`config.mk`:
```
export PLATFORM = asap7
export DESIGN_NAME = gated_bus_driver
export DESIGN_NICKNAME = d
export VERILOG_FILES = /design/src/rtl/gated_bus_driver.sv
export SDC_FILE = /design/constraint.sdc
export NUM_CORES = 1
export LEC_CHECK = 0
export BUFFER_PORTS_ARGS = -buffer_cell BUFx2_ASAP7_75t_R
export CAP_MARGIN = 15
export CORE_MARGIN = 1
export CORE_UTILIZATION = 64
export CORNER = TC
export DETAILED_ROUTE_END_ITERATION = 7
export PLACE_DENSITY_LB_ADDON = 0.15
export SYNTH_ARGS = -nofsm -noshare
export SYNTH_HDL_FRONTEND = slang
export SYNTH_SLANG_ARGS = --single-unit
```
`constraint.sdc`:
```
# times in ps, capacitances in fF
create_clock -name Clock -period 510 [get_ports Clock]
set_input_delay 127.5 -clock Clock [delete_from_list [all_inputs] [get_ports Clock]]
set_output_delay 127.5 -clock Clock [all_outputs]
set_load 0.5 [all_outputs]
```
`src/rtl/gated_bus_driver.sv`:
```
// Transmit side of the 8-bit gated byte bus: byte FIFO feeding a qualifier FSM.
// Optional receiver handshake (WAIT_ACK, timeout, Error) enabled by GATED_BUS_ACK_EN.
module gated_bus_driver #(
    parameter int DEPTH       = 4,
    parameter int HOLD        = 1,
    parameter int ACK_TIMEOUT = 15
) (
    input  logic                     Clock,
    input  logic                     Reset_n,
    input  logic [7:0]               InData,
    input  logic                     InValid,
    output logic                     InReady,
    output logic [7:0]               BusData,
    output logic [2:0]               BusSel,
    input  logic                     BusAck,
    output logic                     Busy,
    output logic [$clog2(DEPTH):0]   Count,
    output logic                     Error
);

    localparam int AW = $clog2(DEPTH);
    localparam int CW = AW + 1;
    localparam logic [3:0] HOLD_L = 4'(HOLD);

    typedef enum logic [1:0] {IDLE, DRIVE, WAIT_ACK, GAP} state_t;

    state_t          state_q, state_d;
    logic [7:0]      mem [DEPTH];
    logic [AW-1:0]   wptr, rptr;
    logic [CW-1:0]   count_d;
    logic [3:0]      hold_q, hold_d;
    logic [7:0]      byte_q;
    logic            push, pop, qual;

    assign push = InValid && InReady;
    assign pop  = (state_q == IDLE) && (Count != '0);
    assign qual = (state_q == DRIVE) || (state_q == WAIT_ACK);

`ifdef GATED_BUS_ACK_EN
    localparam logic [7:0] TMO_L = 8'(ACK_TIMEOUT - 1);
    logic [7:0] tmo_q, tmo_d;
    logic       err_d;
`else
    logic unused_ack;
    assign unused_ack = BusAck;
    assign Error      = 1'b0;
`endif

    always_comb begin
        state_d = state_q;
        hold_d  = hold_q;
`ifdef GATED_BUS_ACK_EN
        tmo_d   = tmo_q;
        err_d   = 1'b0;
`endif
        case ({push, pop})
            2'b10:   count_d = Count + 1'b1;
            2'b01:   count_d = Count - 1'b1;
            default: count_d = Count;
        endcase
        case (state_q)
            IDLE: begin
                if (pop) begin
                    state_d = DRIVE;
                    hold_d  = HOLD_L;
                end
            end
            DRIVE: begin
                hold_d = hold_q - 4'd1;
                if (hold_q == 4'd1) begin
`ifdef GATED_BUS_ACK_EN
                    state_d = WAIT_ACK;
                    tmo_d   = '0;
`else
                    state_d = GAP;
`endif
                end
            end
`ifdef GATED_BUS_ACK_EN
            WAIT_ACK: begin
                if (BusAck) begin
                    state_d = GAP;
                end else if (tmo_q == TMO_L) begin
                    // byte is abandoned on timeout, no retry
                    state_d = GAP;
                    err_d   = 1'b1;
                end else begin
                    tmo_d = tmo_q + 8'd1;
                end
            end
`endif
            GAP:     state_d = IDLE;
            default: state_d = IDLE;
        endcase
    end

    always_ff @(posedge Clock) begin
        if (push) mem[wptr] <= InData;
    end

    // Bus outputs follow the state one cycle late, giving push-to-qualify latency of two edges.
    always_ff @(posedge Clock or negedge Reset_n) begin
        if (!Reset_n) begin
            state_q <= IDLE;
            wptr    <= '0;
            rptr    <= '0;
            Count   <= '0;
            InReady <= 1'b1;
            hold_q  <= '0;
            byte_q  <= '0;
            BusData <= '0;
            BusSel  <= '0;
            Busy    <= 1'b0;
        end else begin
            state_q <= state_d;
            hold_q  <= hold_d;
            Count   <= count_d;
            InReady <= (count_d != CW'(DEPTH));
            Busy    <= (count_d != '0) || (state_d != IDLE);
            if (push) wptr <= wptr + 1'b1;
            if (pop) begin
                rptr   <= rptr + 1'b1;
                byte_q <= mem[rptr];
            end
            BusSel  <= qual ? '1 : '0;
            BusData <= qual ? byte_q : '0;
        end
    end

`ifdef GATED_BUS_ACK_EN
    always_ff @(posedge Clock or negedge Reset_n) begin
        if (!Reset_n) begin
            tmo_q <= '0;
            Error <= 1'b0;
        end else begin
            tmo_q <= tmo_d;
            Error <= err_d;
        end
    end
`endif

endmodule

```
==> results of run 1 <==
## synth_stat cells, drive strengths merged (2+ instances only)
library cell	instances
OR3	3
AND3	5
AO221	8
INV	34
NOR2	18
XNOR2	7
NAND2	47
OR4	4
AND2	13
BUF	20
AO21	5
AOI21	9
NAND3	2
AO211	2
DFFHQN	32
OA21	35
DFFASRHQN	32
OA211	10
## worst max path at each step
stage	startpoint	to	slack, ps
final	Count[0]$_DFF_PN0_	Busy$_DFF_PN0_	152
after global routing	Count[0]$_DFF_PN0_	Busy$_DFF_PN0_	136
after CTS	Count[0]$_DFF_PN0_	Busy$_DFF_PN0_	153
after detailed placement	InValid	Busy$_DFF_PN0_	133
after global placement	InValid	Busy$_DFF_PN0_	136
after floorplan	InValid	Busy$_DFF_PN0_	180
## area by class of cell
class                      instances  share of cell area
clock buffer                      16              0.0415
inverter                          34              0.0314
multi-input combinational        176               0.382
sequential                        64               0.440
tap                               60              0.0358
tie                               33              0.0296
timing repair buffer              27              0.0406
## layer usage
metal,vias up,GRT usage,part of all wire
M1,1023,-,-
M2,1425,0.184,0.42
M3,128,0.143,0.47
M4,22,0.0251,0.077
M5,0,0.0296,0.029
M6,0,0,0
M7,-,0,0
## state kept, by name (all words and copies together) (netlist names)
name / count
BusSel: 1
wptr: 2
Busy: 1
InReady: 1
hold_q: 4
state_q: 2
byte_q: 8
Count: 3
rptr: 2
mem: 32
BusData: 8
## power by group through the flow
stage | clock (mW) | sequential (mW) | combinational, mW
after CTS | 0.123 | 0.334 | 0.320
after detailed placement | 0 | 0.340 | 0.318
after global placement | 0 | 0.339 | 0.314
final | 0.123 | 0.334 | 0.319
after floorplan | 0 | 0.326 | 0.311
after global routing | 0.127 | 0.340 | 0.336
## logic make-up after synthesis
group / after synthesis / share of synthesized area
AO/OA/AOI/OAI: 73 / 0.193
XOR/XNOR: 7 / 0.0258
adder cells (fa/ha/maj): 1 / 0.00464
buffers and inverters: 54 / 0.0868
flip-flops: 64 / 0.488
other: 2 / 0.00199
AND/OR/NAND/NOR: 95 / 0.200
==> run_results.csv, run 1 <==
group,metric,value,unit
outcome,status,"finished clean",
drt,dr.pass1.iters,2,
worst_setup_path,worstPathRequired,554,ps
synthesis,ys_warn_count,1,
synthesis,synth_area_per_cell,0.149,sq um
timing,fmax,2.80,GHz
worst_setup_path,rrSetupSlack,152,ps
floorplan,num_io_pins,29,
placement,portBuffers,26,
worst_setup_path,crit_chain,"AND2x4 -> AO221x1 -> FAx1 -> OR2x2 -> AND3x1 -> AOI211x1 -> OAI21x1",
global_routing,grt_overflow_total,0,
drt,via_per_inst,6.34,
timing,post-route-period-util,0.701,
power_and_ir_drop,p_sw,262,uW
worst_setup_path,cp-end-kind,"register",
timing,finalCriticalPeriod,358,ps
timing,whs,53.0,ps
synthesis,synth_ff_type,"DFFHQNx1",
global_routing,track_usage,0.0774,
timing,fin_worst_skew,6.42,ps
clock_network,ctsResizeCount,0,
synthesis,ys_seq_elements,64,
floorplan,die_x,10.3,microns
power_and_ir_drop,powerDensity,15900,nW/um^2
layout,seqCellArea,21.5,sq um
worst_setup_path,worstSetupPathType,"register to register",
clock_network,cts_made_buffers,9,
power_and_ir_drop,clkPwrFrac,0.158,
clock_network,postCtsSetupBuffers,0,
layout,drive_above_1_share,0.329,
timing,fin_ws,152,ps
hold_path,worstHoldStart,"byte_q[1]$_DFFE_PN0P_",
layout,post-route-util,0.730,
clock_network,cts_tree,"done",
synthesis,yosys.area.top_type_share,0.276,
clock_network,clkSlewWorstSetupHoldPaths,34,ps
power_and_ir_drop,power.leakage,33.3,nW
drt,wl_m3,295,microns
floorplan,dieArea,106,sq um
timing,tightest_slew,149,ps
placement,dp_hpwl,440,microns
hold_path,holdPathStages,1,
worst_setup_path,cp_num_cells,7,
worst_setup_path,cp_slowest_cell,"DFFASRHQNx1",
timing,slew_viol_final,0,
layout,multiInputGateArea,18.6,sq um
clock_network,cts.htree.levels,3,
drt,drc,0,
synthesis,synth_area_leader_cell,"DFFASRHQNx1",
placement,dpl.cell_count,394,
worst_setup_path,worst-path-buf-inv,0,
drt,wl_per_cell,1.53,microns
timing,setup-violations-final,0,
synthesis,syn_area,44.0,sq um
power_and_ir_drop,p_int,513,uW
synthesis,ys_types,34,
clock_network,clk_path_buf_depth,2,
drt,routed_wl,626,microns
global_routing,grt_pass1_vias,2437,
global_routing,grt_pass1_wl,1080,microns
worst_setup_path,reg2reg_depth,7,
power_and_ir_drop,seqPwrFrac,0.431,
floorplan,rows,30,
worst_setup_path,start_kind,"register",
timing,rsz0062_at_grt,"no",
placement,dp_slack,133,ps
drt,via_count,2598,
power_and_ir_drop,switching_share,0.338,
drt,ant_nets,0,
layout,layout.cells.non_filler,410,
layout,diodes,0,
placement,globalplace.congestion,0.552,
timing,slew_headroom,0.536,
synthesis,synthTopCellsByArea,"DFFASRHQNx1 28%, DFFHQNx1 21%, NAND2x1 9.3%",
synthesis,synthArstFlopShare,0.500,
global_routing,grt_max_degree,33,
placement,placed_area,46.8,sq um
floorplan,core_region_area,66.9,sq um
synthesis,synth_cells,296,
drt,wl_m2,263,microns
worst_setup_path,path_delay_family,"flip-flops",
layout,num-fill-cells,338,
power_and_ir_drop,p_comb_frac,0.411,
worst_setup_path,critPathMaxFanout,8,
drt,wl_m4,48,microns
power_and_ir_drop,total_power,775,uW
floorplan,die_h,10.3,microns
layout,final_common_cell,"NAND2x1",
worst_setup_path,timing.rr.start,"Count[0]$_DFF_PN0_",
run,drv.max_cap_violation_count,0,
floorplan,initial_core_util,0.658,
hold_path,whs_endpoint,"BusData[1]$_DFF_PN0_",
worst_setup_path,arrival,401,ps
worst_setup_path,max_stage_delay,105,ps
hold_path,hold_path.class,"register to register",
timing,hold_viol,0,
clock_network,holdBufCountCts,0,
layout,finish.instance_area,48.8,sq um
layout,syn2layout_area_growth,11.0,%
clock_network,cts_root_buf,"BUFx2",
clock_network,clock-sinks,64,
drt,first_iter_violations,62,
worst_setup_path,r2r_end,"Busy$_DFF_PN0_",
synthesis,synth-seq-area-share,0.488,
clock_network,insertion_delay,63,ps
timing,final.setup.tns,0,ps
power_and_ir_drop,vdd_drop_max,3290,uV
layout,layout_common_cells,"47 x NAND2x1, 36 x BUFx2, 35 x OA21x2",
layout,num-nets-final,358,
Power figures use the tool's default switching activity.
==> inputs of run 2 (changes only) <==
Settings changed: CORE_UTILIZATION 64 to 59.
Clock period 510 ps to 340 ps, I/O delays scaled along.
==> run 2 against run 1 <==
  * Non-clock buffer count is 11 higher
  * Final cell count is 3.2% higher
  * Register-to-register slack worse by 120 ps
==> run_results.csv, run 2 (same netlist as run 1, synthesis figures left out) <==
group,metric,value,unit
floorplan,num_io_pins,29,
worst_setup_path,worstPathRequired,390,ps
worst_setup_path,start_kind,"register",
clock_network,cts.htree.levels,3,
clock_network,insertion_delay,63,ps
drt,wl_m3,318,microns
layout,diodes,0,
layout,post-route-util,0.692,
timing,hold_viol,0,
worst_setup_path,worstSetupPathType,"register to register",
floorplan,die_h,10.6,microns
power_and_ir_drop,vdd_drop_max,4730,uV
global_routing,track_usage,0.0794,
timing,fin_worst_skew,5.56,ps
worst_setup_path,critPathLaunch,"InReady$_DFF_PN1_",
worst_setup_path,rrSetupSlack,31,ps
layout,drive_above_1_share,0.349,
clock_network,clkSlewWorstSetupHoldPaths,35,ps
clock_network,ctsResizeCount,0,
clock_network,clk_path_buf_depth,2,
worst_setup_path,cp-end-kind,"register",
layout,layout_common_cells,"47 x NAND2x1, 35 x OA21x2, 35 x BUFx2",
drt,dr.pass1.iters,3,
layout,reg_top3,"mem (32), BusData (8), byte_q (8)",
timing,finalCriticalPeriod,309,ps
timing,slew_headroom,0.522,
timing,whs,42.6,ps
clock_network,clock-sinks,64,
worst_setup_path,critPathMaxFanout,6,
timing,setup-violations-final,0,
placement,placed_area,47.8,sq um
drt,wl_m2,265,microns
drt,wl_m4,62,microns
layout,finish.instance_area,49.8,sq um
layout,largest_reg_flops,32,
outcome,status,"finished clean",
global_routing,grt_pass1_vias,2517,
floorplan,core_region_area,71.9,sq um
drt,via_count,2659,
clock_network,postCtsSetupBuffers,0,
placement,portBuffers,26,
drt,first_iter_violations,71,
drt,drc,0,
floorplan,dieArea,113,sq um
placement,globalplace.congestion,0.501,
worst_setup_path,reg2reg_depth,7,
timing,slew_viol_final,0,
worst_setup_path,arrival,360,ps
layout,top_register,"mem",
clock_network,cts_root_buf,"BUFx2",
drt,ant_nets,0,
timing,rsz0062_at_grt,"no",
drt,wl_per_cell,1.57,microns
worst_setup_path,r2r_end,"InReady$_DFF_PN1_",
clock_network,holdBufCountCts,0,
floorplan,initial_core_util,0.612,
clock_network,cts_tree,"done",
power_and_ir_drop,power.leakage,34.7,nW
layout,syn2layout_area_growth,13.1,%
timing,tightest_slew,153,ps
hold_path,hold_path.class,"primary input to async pin",
worst_setup_path,timing.rr.start,"InReady$_DFF_PN1_",
drt,via_per_inst,6.29,
global_routing,grt_pass1_wl,1140,microns
global_routing,grt_overflow_total,0,
layout,final_common_cell,"NAND2x1",
placement,dp_hpwl,457,microns
worst_setup_path,endpoint,"InReady$_DFF_PN1_",
timing,post-route-period-util,0.910,
timing,fmax,3.23,GHz
run,drv.max_cap_violation_count,0,
timing,final.setup.tns,0,ps
layout,num-nets-final,369,
floorplan,die_x,10.6,microns
power_and_ir_drop,powerDensity,23700,nW/um^2
clock_network,cts_made_buffers,9,
floorplan,rows,31,
global_routing,grt_max_degree,33,
drt,routed_wl,664,microns
timing,fin_ws,30.6,ps
placement,dp_slack,27.9,ps
run 2: cell count changes in the layout (fill, tap and decap cells not counted), sizes merged:
cell | previous run | this run
BUF | 43 | 52
INV | 34 | 36
run 2: power breakdown:
group	leakage, nW	switching (mW)	internal, mW
combinational	19.3	0.227	0.278
clock	2.46	0.0815	0.0956
sequential	13.0	0.0948	0.402
total	34.7	0.403	0.775
run 2: final cells by class:
cell class	instances	area [sq um]
timing repair buffer	38	2.95
fill	377	22.1
clock inverter	2	0.175
tie	33	1.44
inverter	34	1.53
clock buffer	14	1.76
tap	62	1.81
multi-input combinational	176	18.6
sequential	64	21.5
run 2: through the flow:
stage / power, mW / instances
4_1_cts: 1.18 / 423
5_1_grt: 1.22 / 423
2_1_floorplan: 0.956 / 327
3_3_place_gp: 1.00 / 407
3_5_place_dp: 1.01 / 407
6_report: 1.18 / 423
run 2: worst min path at each step:
| stage | from | to | slack (ps) | cells after the start |
|---|---|---|---|---|
| 2_1_floorplan | byte_q[6]$_DFFE_PN0P_ | BusData[6]$_DFF_PN0_ | 57 | 1 |
| 3_3_place_gp | byte_q[6]$_DFFE_PN0P_ | BusData[6]$_DFF_PN0_ | 59 | 1 |
| 3_5_place_dp | byte_q[6]$_DFFE_PN0P_ | BusData[6]$_DFF_PN0_ | 60 | 1 |
| 4_1_cts | Reset_n | byte_q[5]$_DFFE_PN0P_ | 41 | 1 |
| 5_1_grt | InData[2] | mem[2][2]$_DFFE_PP_ | 38 | 2 |
| 6_report | Reset_n | BusData[4]$_DFF_PN0_ | 43 | 1 |
run 2: routing by layer:
layer  track usage  part of all wire
M2           0.185              0.40
M3           0.153              0.48
M4          0.0245             0.093
M5          0.0281             0.026
M6               0                 0
M7               0                 0
run 2: worst max-delay path, stage by stage (launching register included):
cell         delay, ps
DFFASRHQNx1         85
INVx2               27
AO221x1             43
FAx1                30
INVx1               24
AO32x1              28
OA31x2              35
AO211x2             25
